`src/rtl/seg7_pkg.sv`:
```
// Shared constants for the 7-segment scan driver: active-low segment patterns,
// converter state encoding and the decimal-limit helper used for overflow.
package seg7_pkg;

   // Segment order {a,b,c,d,e,f,g}, a = MSB, 0 = segment lit.
   localparam logic [6:0] SEG_DIGIT [0:9] = '{
      7'b0000001,
      7'b1001111,
      7'b0010010,
      7'b0000110,
      7'b1001100,
      7'b0100100,
      7'b0100000,
      7'b0001111,
      7'b0000000,
      7'b0000100
   };

   localparam logic [6:0] SEG_BLANK = 7'b1111111;
   localparam logic [6:0] SEG_DASH  = 7'b1111110;

   typedef enum logic [1:0] {
      CONV_IDLE  = 2'd0,
      CONV_SHIFT = 2'd1,
      CONV_DONE  = 2'd2
   } conv_state_t;

   function automatic logic [63:0] pow10(input int n);
      logic [63:0] p;
      p = 64'd1;
      for (int i = 0; i < n; i++) begin
         p = p * 64'd10;
      end
      return p;
   endfunction

endpackage

```
`src/rtl/bin2bcd_seq.sv`:
```
// Sequential double-dabble converter: one bit per cycle, with the overflow
// compare taken against the value captured at start.
module bin2bcd_seq
   import seg7_pkg::*;
#(
   parameter int DATA_W     = 10,
   parameter int NUM_DIGITS = 4
) (
   input  logic                    clk_d,
   input  logic                    reset,
   input  logic                    start,
   input  logic [DATA_W-1:0]       value,
   output conv_state_t             state,
   output logic [4*NUM_DIGITS-1:0] bcd,
   output logic                    ovf
);

   localparam int          BCD_W = 4 * NUM_DIGITS;
   localparam int          CNT_W = $clog2(DATA_W + 1);
   localparam logic [63:0] LIMIT = pow10(NUM_DIGITS);

   conv_state_t              state_nxt;
   logic [DATA_W-1:0]        bin;
   logic [DATA_W-1:0]        bin_nxt;
   logic [BCD_W-1:0]         bcd_nxt;
   logic [BCD_W-1:0]         adj;
   logic [BCD_W+DATA_W-1:0]  shifted;
   logic [CNT_W-1:0]         cnt;
   logic [CNT_W-1:0]         cnt_nxt;
   logic                     ovf_nxt;

   always_ff @(posedge clk_d) begin
      if (reset) begin
         state <= CONV_IDLE;
         bin   <= '0;
         bcd   <= '0;
         cnt   <= '0;
         ovf   <= 1'b0;
      end else begin
         state <= state_nxt;
         bin   <= bin_nxt;
         bcd   <= bcd_nxt;
         cnt   <= cnt_nxt;
         ovf   <= ovf_nxt;
      end
   end

   always_comb begin
      state_nxt = state;
      bin_nxt   = bin;
      bcd_nxt   = bcd;
      cnt_nxt   = cnt;
      ovf_nxt   = ovf;
      adj       = bcd;
      for (int i = 0; i < NUM_DIGITS; i++) begin
         if (bcd[4*i +: 4] >= 4'd5) begin
            adj[4*i +: 4] = bcd[4*i +: 4] + 4'd3;
         end
      end
      shifted = {adj, bin} << 1;

      case (state)
         CONV_IDLE: begin
            if (start) begin
               state_nxt = CONV_SHIFT;
               bin_nxt   = value;
               bcd_nxt   = '0;
               cnt_nxt   = '0;
               ovf_nxt   = (64'(value) >= LIMIT);
            end
         end
         CONV_SHIFT: begin
            {bcd_nxt, bin_nxt} = shifted;
            cnt_nxt            = cnt + 1'b1;
            if (cnt == CNT_W'(DATA_W - 1)) begin
               state_nxt = CONV_DONE;
            end
         end
         CONV_DONE: begin
            state_nxt = CONV_IDLE;
         end
         default: begin
            state_nxt = CONV_IDLE;
         end
      endcase
   end

endmodule

```
`src/rtl/seg7_bcd_scan_driver.sv`:
```
// Multiplexed 7-segment driver: picks frequency or current, converts to BCD
// once per idle frame, and scans NUM_DIGITS active-low digits.
module seg7_bcd_scan_driver
   import seg7_pkg::*;
#(
   parameter int DATA_W     = 10,
   parameter int NUM_DIGITS = 4,
   parameter int SCAN_DIV   = 1
) (
   input  logic                  clk_d,
   input  logic                  reset,
   input  logic [DATA_W-1:0]     frecuencia,
   input  logic [DATA_W-1:0]     corriente,
   input  logic                  control,
   input  logic                  blank_lz,
   output logic [6:0]            codificacion,
   output logic [NUM_DIGITS-1:0] digito,
   output logic                  conv_done
);

   localparam int BCD_W = 4 * NUM_DIGITS;
   localparam int IDX_W = (NUM_DIGITS > 1) ? $clog2(NUM_DIGITS) : 1;
   localparam int PRE_W = (SCAN_DIV > 1) ? $clog2(SCAN_DIV) : 1;

   logic [PRE_W-1:0]  pre;
   logic [IDX_W-1:0]  idx;
   logic              pre_top;
   logic              frame_start;
   logic [DATA_W-1:0] src;

   conv_state_t       conv_state;
   logic [BCD_W-1:0]  conv_bcd;
   logic              conv_ovf;

   logic [BCD_W-1:0]  latch;
   logic              latch_ovf;
   logic [BCD_W-1:0]  disp_bcd;
   logic              disp_ovf;

   logic [3:0]        nib;
   logic              upper_zero;
   logic [6:0]        seg_nxt;

   assign pre_top     = (pre == PRE_W'(SCAN_DIV - 1));
   assign frame_start = (idx == '0) && (pre == '0);
   assign src         = control ? frecuencia : corriente;

   bin2bcd_seq #(
      .DATA_W     (DATA_W),
      .NUM_DIGITS (NUM_DIGITS)
   ) u_conv (
      .clk_d (clk_d),
      .reset (reset),
      .start (frame_start),
      .value (src),
      .state (conv_state),
      .bcd   (conv_bcd),
      .ovf   (conv_ovf)
   );

   assign conv_done = (conv_state == CONV_DONE);

   // Bypass the latch during DONE so the new digits are on the pins the very next cycle.
   assign disp_bcd = conv_done ? conv_bcd : latch;
   assign disp_ovf = conv_done ? conv_ovf : latch_ovf;

   always_ff @(posedge clk_d) begin
      if (reset) begin
         pre <= '0;
         idx <= '0;
      end else if (pre_top) begin
         pre <= '0;
         idx <= (idx == IDX_W'(NUM_DIGITS - 1)) ? '0 : idx + 1'b1;
      end else begin
         pre <= pre + 1'b1;
      end
   end

   always_ff @(posedge clk_d) begin
      if (reset) begin
         latch     <= '0;
         latch_ovf <= 1'b0;
      end else if (conv_done) begin
         latch     <= conv_bcd;
         latch_ovf <= conv_ovf;
      end
   end

   always_comb begin
      nib        = disp_bcd[{idx, 2'b00} +: 4];
      upper_zero = ((disp_bcd >> {idx, 2'b00}) == '0);
      seg_nxt    = SEG_BLANK;
      if (disp_ovf) begin
         seg_nxt = SEG_DASH;
      end else if (blank_lz && (idx != '0) && upper_zero) begin
         seg_nxt = SEG_BLANK;
      end else if (nib <= 4'd9) begin
         seg_nxt = SEG_DIGIT[nib];
      end
   end

   always_ff @(posedge clk_d) begin
      if (reset) begin
         codificacion <= SEG_BLANK;
         digito       <= '1;
      end else begin
         codificacion <= seg_nxt;
         digito       <= ~(NUM_DIGITS'(1) << idx);
      end
   end

endmodule

```
`config.mk`:
```
export PLATFORM = asap7
export DESIGN_NAME = seg7_bcd_scan_driver
export DESIGN_NICKNAME = d
export VERILOG_FILES = /design/src/rtl/seg7_pkg.sv /design/src/rtl/bin2bcd_seq.sv /design/src/rtl/seg7_bcd_scan_driver.sv
export SDC_FILE = /design/constraint.sdc
export NUM_CORES = 1
export LEC_CHECK = 0
export BUFFER_PORTS_ARGS = -buffer_cell BUFx4_ASAP7_75t_R
export CAP_MARGIN = 20
export CORE_ASPECT_RATIO = 1.25
export CORE_MARGIN = 1.5
export CORE_UTILIZATION = 35
export CORNER = WC
export DETAILED_ROUTE_END_ITERATION = 8
export SETUP_SLACK_MARGIN = 2.0
export SYNTH_ARGS = -nofsm -noshare
export SYNTH_HDL_FRONTEND = slang
export SYNTH_SLANG_ARGS = --single-unit
```
`constraint.sdc`:
```
# times in ps, capacitances in fF
create_clock -name clk_d -period 460 [get_ports clk_d]
set_input_delay 138 -clock clk_d [delete_from_list [all_inputs] [get_ports clk_d]]
set_output_delay 138 -clock clk_d [all_outputs]
set_load 2 [all_outputs]
```
==> metrics.cfg, run 1 <==
[outcome]
status=finished with violations
violations=negative setup slack

[die]
die_h_um=16.6
core_sq_um=144
std_cell_rows=49
dieArea_sq_um=230
die_w_um=13.9
initial_core_util_pct=36.1
num_io_pins=36

[synthesis]
synthSimpleGateAreaFrac_pct=22.0
yosysSeqAreaShare_pct=35.5
yosysWarnings=1
yosysTopAreaCellShare_pct=35.5
yosysTopAreaCell=DFFHQNx1
netlist_top_cells_count=DFFHQNx1 (63), INVx1 (47), NAND2x1 (35), BUFx2 (34), AO21x1 (33)
synthesis.nets=438
synth_comb_area_leader=compound AO/OA/AOI/OAI gates
ys_types=41
async_flop_share_pct=0
ys_ff_latch=63
yosys-top-cells-area=DFFHQNx1 (35%), NAND2x1 (5.9%), OA211x2 (5.9%)
synthAdderAreaFrac_pct=0
synth_flop_cell=DFFHQNx1
synth_cells=414
syn_avg_cell_area_sq_um=0.125
synth_compound_area_share_pct=28.6
netlist_area_sq_um=51.8
yosysMostFrequentCell=DFFHQNx1
synth_xor_area_share_pct=1.24

[clocking]
postCtsHoldBufs=0
clk_latency_ps=91
cts_sinks=63
cts_buffers=9
cts_root_buf=BUFx4
clockBufferDepth=2
cts_tree=done
htree_levels=3
cts.reportedPaths.clkPinSlew_ps=33

[final_layout]
nets=526
postLayoutCoreUtil_pct=44.6
drive_above_1_share_pct=46.0
syn_to_final_growth_pct=23.6
instances_no_fill=604
insertedDiodeCount=0
final.fill_count=756

[drt]
dr_wl_m4_um=73
wire_per_inst_um=1.78
dr_wl_m3_um=568
vias=3830
vias_per_cell=6.34
drt-total-wl_um=1070
detail_route.iter0.violations=41
drtAntennaViolNets=0
dr.pass1.iters=3
drcViolationCount=0
wirelength_m2_um=408

[worst_setup_path]
critical_path_class=flip-flop to flip-flop
cp_cell_sequence=BUFx3, INVx5, BUFx6f, OA21x2, OA33x2, OA221x2, AND2x4, AND2x2, OR4x2
critPathSlowestCell=DFFHQNx1
path_buf_inv=3
crit_path_end_kind=flip-flop
cpPeakStageDelay_ps=95
critical_path_required_ps=545
critPathTopFamily=compound AO/OA/AOI/OAI gates
startpoint_type=flip-flop
cp.arrival_ps=559
cp_max_fo=7

[grt]
grt_pass1_wl_um=1740
gr-total-overflow=0
grt_pass1_vias=3609
track_usage_pct=5.76
grt_max_degree=25

[sta]
clock.fmax_ghz=2.11
post-route-period-util_pct=103
slew-limit-headroom_pct=43.4
finalMaxSlewViolations=0
fin_skew_ps=5.13
fin_ws_ps=-13.6
grt_setup_unrepaired=yes
hold_viol_final=0
tightest_slew_ps=181
setup_violations=7
period_minus_slack_ps=474

[pwr]
total_power_uw=312
p_seq_share_pct=44.6
vdd_drop_max_uv=2160
clockPowerShare_pct=36.8
pwr_density_cell_mw_per_mm2=4870
switching_share_pct=24.8
p_int_uw=233
power.leakage_nw=889
pwr-share-comb_pct=18.6
power.switching_uw=77.3

[placement]
gp_congestion=0.519
place_ws_ps=-1.57
dp_hpwl_um=801
numPlacedInstances=568
port_buffers=35

[job]
drv_cap=0

[min_path]
hold_path.class=primary input to flip-flop

routing by layer:
layer  GRT usage (%)  up-vias  share of wire, %
M1                 -     1597                 -
M2              11.7     2059                38
M3              12.4      152                53
M4              2.09       22               6.8
M5              1.61        0               2.1
M6                 0        0                 0
M7                 0        -                 0
area by class of cell:
type | instances | area, sq um | share of cell area [%]
well taps | 98 | 2.86 | 4.46
flip-flops and latches | 63 | 18.4 | 28.7
inverters | 50 | 2.33 | 3.64
repair buffers | 124 | 11.2 | 17.6
clock buffers | 15 | 2.11 | 3.30
tie cells | 1 | 0.0437 | 0.0683
multi-input cells | 253 | 27.0 | 42.3
power by group through the flow:
stage	registers [mW]	logic (mW)	clock network, mW
2_1_floorplan	0.143	0.0421	0
3_3_place_gp	0.144	0.0515	0
3_5_place_dp	0.144	0.0518	0
4_1_cts	0.139	0.0544	0.116
5_1_grt	0.139	0.0609	0.119
6_report	0.139	0.0579	0.115
placed cells by master, fill, tap and decap left out, types with 5 or more instances in the layout:
master,instances
NAND2x1,34
AO21x1,33
BUFx3,12
AO32x1,11
OR3x1,13
AOI21x1,14
INVx1,45
BUFx2,63
OA211x2,26
AND3x1,23
OA21x2,21
OAI22x1,8
BUFx6f,13
NOR3x1,9
DFFHQNx1,63
NOR2x1,9
BUFx4f,5
BUFx4,43
AND2x2,12
registers in the layout, indices dropped and copies added (netlist names):
| name | flops |
|---|---|
| codificacion | 7 |
| u_conv.state | 2 |
| u_conv.bin | 10 |
| u_conv.bcd | 16 |
| latch | 16 |
| latch_ovf | 1 |
| u_conv.cnt | 4 |
| idx | 2 |
| digito | 4 |
| pre | 1 |
stage by stage:
stage          hold WS (ps)  area, sq um  TNS, ps
2_1_floorplan          79.2         51.8    -18.2
3_3_place_gp           87.7         59.3   -0.585
3_5_place_dp           87.9         59.3    -3.47
4_1_cts                83.1         62.7    -48.6
5_1_grt                79.8         64.0     -140
6_report               85.7         64.0    -46.5
worst register-to-register path, stage delays in order, from the launching register on:
cell and delay, ps:
DFFHQNx1 95, BUFx3 44, INVx5 18, BUFx6f 29, OA21x2 39, OA33x2 58, OA221x2 52, AND2x4 37
AND2x2 30, OR4x2 67
timing repair:
action,CTS,global route
cloned,1,1
setup endpoints to repair,6,17
pin swaps,6,10
gates resized for setup,20,14
setup buffers,9,12
path summary, 6_finish.rpt:
path                     endpoint             from  depth (start not counted)  slack, ps
setup / recovery  codificacion[5]  u_conv.state[0]                          9        -14
hold / removal     u_conv.bcd[15]            reset                          2         86
setup reg to reg  codificacion[5]  u_conv.state[0]                          9        -14
hold reg to reg    u_conv.bcd[12]   u_conv.bcd[12]                          1         87
logic make-up (layout without fill, tap and decap cells):
| kind of cell | count (synthesis) | after routing |
|---|---|---|
| AOI/OAI and AO/OA | 130 | 130 |
| other | 1 | 1 |
| buffers and inverters | 97 | 189 |
| xor gates and xnor gates | 4 | 4 |
| DFF | 63 | 63 |
| and+or+nand+nor | 119 | 119 |
Note: power is estimated with default switching activity, not from simulation.
==> inputs of run 2 (changes only) <==
RECOVER_POWER = 25   (was default)
==> metrics.cfg, run 2 (same netlist as run 1, synthesis figures left out) <==
[outcome]
status=finished with violations
violations=negative setup slack

[clocking]
clk_latency_ps=92
cts_root_buf=BUFx4
cts.reportedPaths.clkPinSlew_ps=33
cts_buffers=9
cts_sinks=63
htree_levels=3
cts_tree=done
postCtsHoldBufs=0
clockBufferDepth=2

[grt]
grt_pass1_vias=3609
grt_pass1_wl_um=1740
grt_max_degree=25
track_usage_pct=5.76
gr-total-overflow=0
use_m2_pct=11.7
grt.m4_usage_pct=2.09
grtUsagem3_pct=12.4
grt-busiest-layer=M3

[sta]
setup_violations=8
tightest_slew_ps=182
hold_viol_final=0
fin_skew_ps=5.26
clock.fmax_ghz=2.11
grt_setup_unrepaired=yes
period_minus_slack_ps=474
slew-limit-headroom_pct=43.1
fin_ws_ps=-14.0
fin_hold_ws_ps=86.3
post-route-period-util_pct=103
setup_tns_ps=-50.5
finalMaxSlewViolations=0

[drt]
vias=3798
drcViolationCount=0
wire_per_inst_um=1.78
dr.pass1.iters=4
drt-total-wl_um=1070
vias_per_cell=6.29
detail_route.iter0.violations=45
drtAntennaViolNets=0

[pwr]
pwr-share-comb_pct=18.6
power.leakage_nw=886
total_power_uw=312
switching_share_pct=24.8
vdd_drop_max_uv=2160
clockPowerShare_pct=36.8
p_int_uw=233
p_seq_share_pct=44.6
power.switching_uw=77.3
pwr_density_cell_mw_per_mm2=4870

[placement]
dp_hpwl_um=801
gp_congestion=0.519
place_ws_ps=-1.57
port_buffers=35

[final_layout]
final_common_cell=BUFx2
multi_input_area_sq_um=27.0
largestRegisters=latch: 16 flops, u_conv.bcd: 16 flops, u_conv.bin: 10 flops
layout.area.seq_sq_um=18.4
final_cell_mix=BUFx2 (65), DFFHQNx1 (63), INVx1 (45)
insertedDiodeCount=0
drive_above_1_share_pct=46.0
nets=526
syn_to_final_growth_pct=23.4
final.fill_count=759

[job]
drv_cap=0

[worst_setup_path]
crit_path_end_kind=flip-flop
critical_path_required_ps=546
cp_cell_sequence=BUFx3, INVx5, BUFx6f, OA21x2, OA33x2, OA221x2, AND2x4, AND2x2, OR4x2
cp.arrival_ps=560
cpPeakStageDelay_ps=95
cp_max_fo=7
critPathSlowestCell=DFFHQNx1
startpoint_type=flip-flop
critical_path_class=flip-flop to flip-flop

[die]
initial_core_util_pct=36.1
std_cell_rows=49
num_io_pins=36
die_h_um=16.6
core_sq_um=144
die_w_um=13.9
dieArea_sq_um=230

[min_path]
hold_path.class=primary input to flip-flop

run 2: changes by cell type in the layout (fill, tap and decap cells not counted):
cell and change:
BUFx3 -1, BUFx6f -1, BUFx2 +2
run 2: timing repair:
item / CTS / global route
setup endpoints to repair: 6 / 17
gates cloned: 1 / 1
endpoints found under the hold margin: 0 / 0
pin swaps: 6 / 10
resized for setup: 20 / 14
setup buffers: 9 / 12
run 2: final timing paths:
check | startpoint | end | slack (ps) | cells past startpoint
worst max-delay path | u_conv.state[0] | codificacion[5] | -14 | 9
worst max register to register | u_conv.state[0] | codificacion[5] | -14 | 9
worst min register to register | u_conv.bcd[12] | u_conv.bcd[12] | 87 | 1
worst min-delay path | reset | u_conv.bcd[15] | 86 | 2
run 2: power by group through the flow:
stage | Combinational (mW) | Sequential [mW] | Clock [mW]
floorplan | 0.0421 | 0.143 | 0
CTS | 0.0544 | 0.139 | 0.116
global placement | 0.0515 | 0.144 | 0
global route | 0.0608 | 0.139 | 0.119
detailed placement | 0.0518 | 0.144 | 0
finish | 0.0578 | 0.139 | 0.115
run 2: per-layer routing:
| layer | routed length (um) | vias to the layer above |
|---|---|---|
| M7 | 0 | - |
| M3 | 563 | 151 |
| M2 | 414 | 2025 |
| M1 | - | 1597 |
| M6 | 0 | 0 |
| M4 | 69 | 25 |
| M5 | 26 | 0 |
run 2: worst max-delay path, delay by kind of cell, from the launching register on:
family	cells	cell delay (ps)
compound gates	3	148
buf+inv	3	89
flops	1	95
simple gates	3	133
run 2: metrics by stage:
stage	util [%]	instance area, sq um	instances
final	44.5	63.9	604
after global routing	44.5	63.9	604
after CTS	43.7	62.7	592
after detailed placement	41.3	59.3	568
after global placement	41.3	59.3	568
after floorplan	-	51.8	414
run 2: final cells by class:
type / count / share of cell area [%]
Clock buffer: 15 / 3.31
Inverter: 50 / 3.65
Multi-Input combinational cell: 253 / 42.3
Sequential cell: 63 / 28.7
Tap cell: 98 / 4.47
Tie cell: 1 / 0.0684
Timing Repair Buffer: 124 / 17.4
==> inputs of run 3 (changes only) <==
SYNTH_HIERARCHICAL = 1   (was default)
SYNTH_MINIMUM_KEEP_SIZE = 0   (was default)
TNS_END_PERCENT = 100   (was default)
==> metrics.cfg, run 3 <==
[outcome]
status=finished with violations
violations=negative setup slack

[job]
drv_cap=0

[drt]
dr_wl_m4_um=55
wirelength_m2_um=364
dr.pass1.iters=4
routed.top_layer=M5
drcViolationCount=0
drtAntennaViolNets=0
vias=3658
detail_route.iter0.violations=77
wire_per_inst_um=1.65
dr_wl_m3_um=505
drt-total-wl_um=968
vias_per_cell=6.24

[clocking]
cts.reportedPaths.clkPinSlew_ps=31
clockBufferDepth=2
clk_latency_ps=89
cts_root_buf=BUFx4
cts_tree=done
postCtsHoldBufs=0
htree_levels=3
cts_sinks=63
cts_buffers=9

[worst_setup_path]
r2r_setup_slack_ps=-27
cp.arrival_ps=569
cpPeakStageDelay_ps=112
reg2reg_from=u_conv/state[0]
crit_top_cell=INVx8
cp_cell_sequence=INVx8, INVx8, BUFx12f, AND3x1, OA33x2, OA211x2, AND4x1, AO211x2, OR3x2
cp_max_fo=8
critPathTopFamily=compound AO/OA/AOI/OAI gates
startpoint_type=flip-flop
r2r_end=codificacion[2]
crit_path_end_kind=flip-flop
critPathSlowestCell=DFFHQNx1
path_buf_inv=3
critical_path_class=flip-flop to flip-flop
ff2ff_path_depth=9
critical_path_required_ps=542

[synthesis]
synthAdderAreaFrac_pct=0.256
synth_flop_cell=DFFHQNx1
yosysTopAreaCellShare_pct=35.9
synth_comb_area_leader=compound AO/OA/AOI/OAI gates
ys_ff_latch=63
ys_types=41
async_flop_share_pct=0
yosysTopAreaCell=DFFHQNx1
yosysWarnings=33
synthSimpleGateAreaFrac_pct=20.7
synthesis.nets=423
synth_xor_area_share_pct=1.88
syn_avg_cell_area_sq_um=0.128
netlist_area_sq_um=51.2
yosysSeqAreaShare_pct=35.9
synth_cells=399
yosys-top-cells-area=DFFHQNx1 (36%), OAI22x1 (5.7%), AO21x1 (5.1%)
synth_compound_area_share_pct=29.3
netlist_top_cells_count=DFFHQNx1 (63), INVx1 (55), AO21x1 (30), OA21x2 (25), AND2x2 (21)
yosysMostFrequentCell=DFFHQNx1

[placement]
dp_hpwl_um=740
gp_congestion=0.580
port_buffers=35
place_ws_ps=-12.5

[die]
num_io_pins=36
dieArea_sq_um=228
core_sq_um=143
std_cell_rows=49
die_h_um=16.5
initial_core_util_pct=35.8
die_w_um=13.8

[sta]
setup_violations=8
grt_setup_unrepaired=yes
post-route-period-util_pct=106
slew-limit-headroom_pct=30.8
finalMaxSlewViolations=0
fin_ws_ps=-27.1
setup_tns_ps=-159
period_minus_slack_ps=487
tightest_slew_ps=221
hold_viol_final=0
fin_skew_ps=5.67
clock.fmax_ghz=2.05

[grt]
grt_max_degree=31
grt_pass1_wl_um=1590
grt_pass1_vias=3454
gr-total-overflow=0
track_usage_pct=5.33

[final_layout]
largestRegisters=latch: 16 flops, u_conv/bcd: 16 flops, u_conv/bin: 10 flops
final_cell_mix=DFFHQNx1 (63), BUFx2 (59), INVx1 (53)
syn_to_final_growth_pct=21.6
nets=508
final_common_cell=DFFHQNx1
final.fill_count=707
drive_above_1_share_pct=43.9
layout.area.seq_sq_um=18.4
multi_input_area_sq_um=26.7
insertedDiodeCount=0

[min_path]
worstHoldStart=u_conv/bin[6]
whs_endpoint=u_conv/bin[6]
hold_path.class=flip-flop to flip-flop
holdPathStages=1

[pwr]
pwr_density_cell_mw_per_mm2=4390
power.leakage_nw=862
pwr-share-comb_pct=18.7
switching_share_pct=25.1
p_int_uw=204
vdd_drop_max_uv=2550
p_seq_share_pct=50.1
clockPowerShare_pct=31.2
power.switching_uw=68.6

==> run 3: cell count changes after synthesis, sizes merged, moves of 8 or more <==
cell / change
AND3: -8
AOI21: -8
OAI22: +12
AO32: -10
OA211: -17
BUF: -18
OAI21: +13
INV: +10
NAND2: -19
==> run 3: power groups by stage <==
stage / registers (mW) / clock network, mW / logic (mW)
5_1_grt: 0.137 / 0.0908 / 0.0534
3_3_place_gp: 0.142 / 0 / 0.0466
6_report: 0.137 / 0.0855 / 0.0510
3_5_place_dp: 0.142 / 0 / 0.0467
4_1_cts: 0.137 / 0.0873 / 0.0512
2_1_floorplan: 0.141 / 0 / 0.0402
==> run 3: how the worst max path moves through the flow <==
stage,start,end,slack [ps],cells past startpoint
after floorplan,u_conv/state[0],codificacion[3],-57,11
after global placement,u_conv/state[0],codificacion[6],-7,8
after detailed placement,u_conv/state[0],codificacion[6],-12,8
after CTS,u_conv/state[0],codificacion[6],-25,8
after global routing,u_conv/state[0],codificacion[3],-37,9
final,u_conv/state[0],codificacion[2],-27,9
==> run 3: logic make-up after synthesis <==
| kind of cell | count (synthesis) |
|---|---|
| buffers and inverters | 89 |
| adder cells (fa/ha/maj) | 1 |
| flip-flops | 63 |
| AND/OR/NAND/NOR | 110 |
| AO/OA/AOI/OAI | 128 |
| XOR/XNOR | 6 |
| other | 2 |
==> run 3: through the flow <==
| stage | instances | utilization (%) | instance area, sq um | total power [mW] | hold WS, ps |
|---|---|---|---|---|---|
| finish | 586 | 43.6 | 62.3 | 0.273 | 76.4 |
| global route | 586 | 43.6 | 62.3 | 0.281 | 78.8 |
| floorplan | 399 | - | 51.8 | 0.181 | 73.8 |
| detailed placement | 558 | 41.2 | 58.8 | 0.189 | 76.3 |
| CTS | 584 | 43.5 | 62.1 | 0.276 | 77.1 |
| global placement | 558 | 41.2 | 58.8 | 0.188 | 75.3 |
==> run 3: worst reg2reg max path: stages (launching register included) <==
cell and delay (ps):
DFFHQNx1 112, INVx8 30, INVx8 18, BUFx12f 28, AND3x1 28, OA33x2 61, OA211x2 68, AND4x1 34
AO211x2 46, OR3x2 55
==> run 3: layer usage <==
layer,global-route usage [%],up-vias
M7,0,-
M6,0,0
M2,10.4,1943
M3,11.4,146
M4,1.73,37
M1,-,1532
M5,2.31,0
==> run 3: what timing repair did <==
item,4_1_cts,5_1_grt
endpoints found under the setup margin,8,8
pin swaps,9,7
resized for setup,21,2
gates cloned,1,0
setup buffers,10,2
==> run 3: final cells by class <==
cell class	count	area share, %
Inverter	60	4.82
Multi-Input combinational cell	245	43.0
Clock buffer	15	2.46
Timing Repair Buffer	103	15.5
Tap cell	98	4.59
Sequential cell	63	29.5
Tie cell	2	0.141
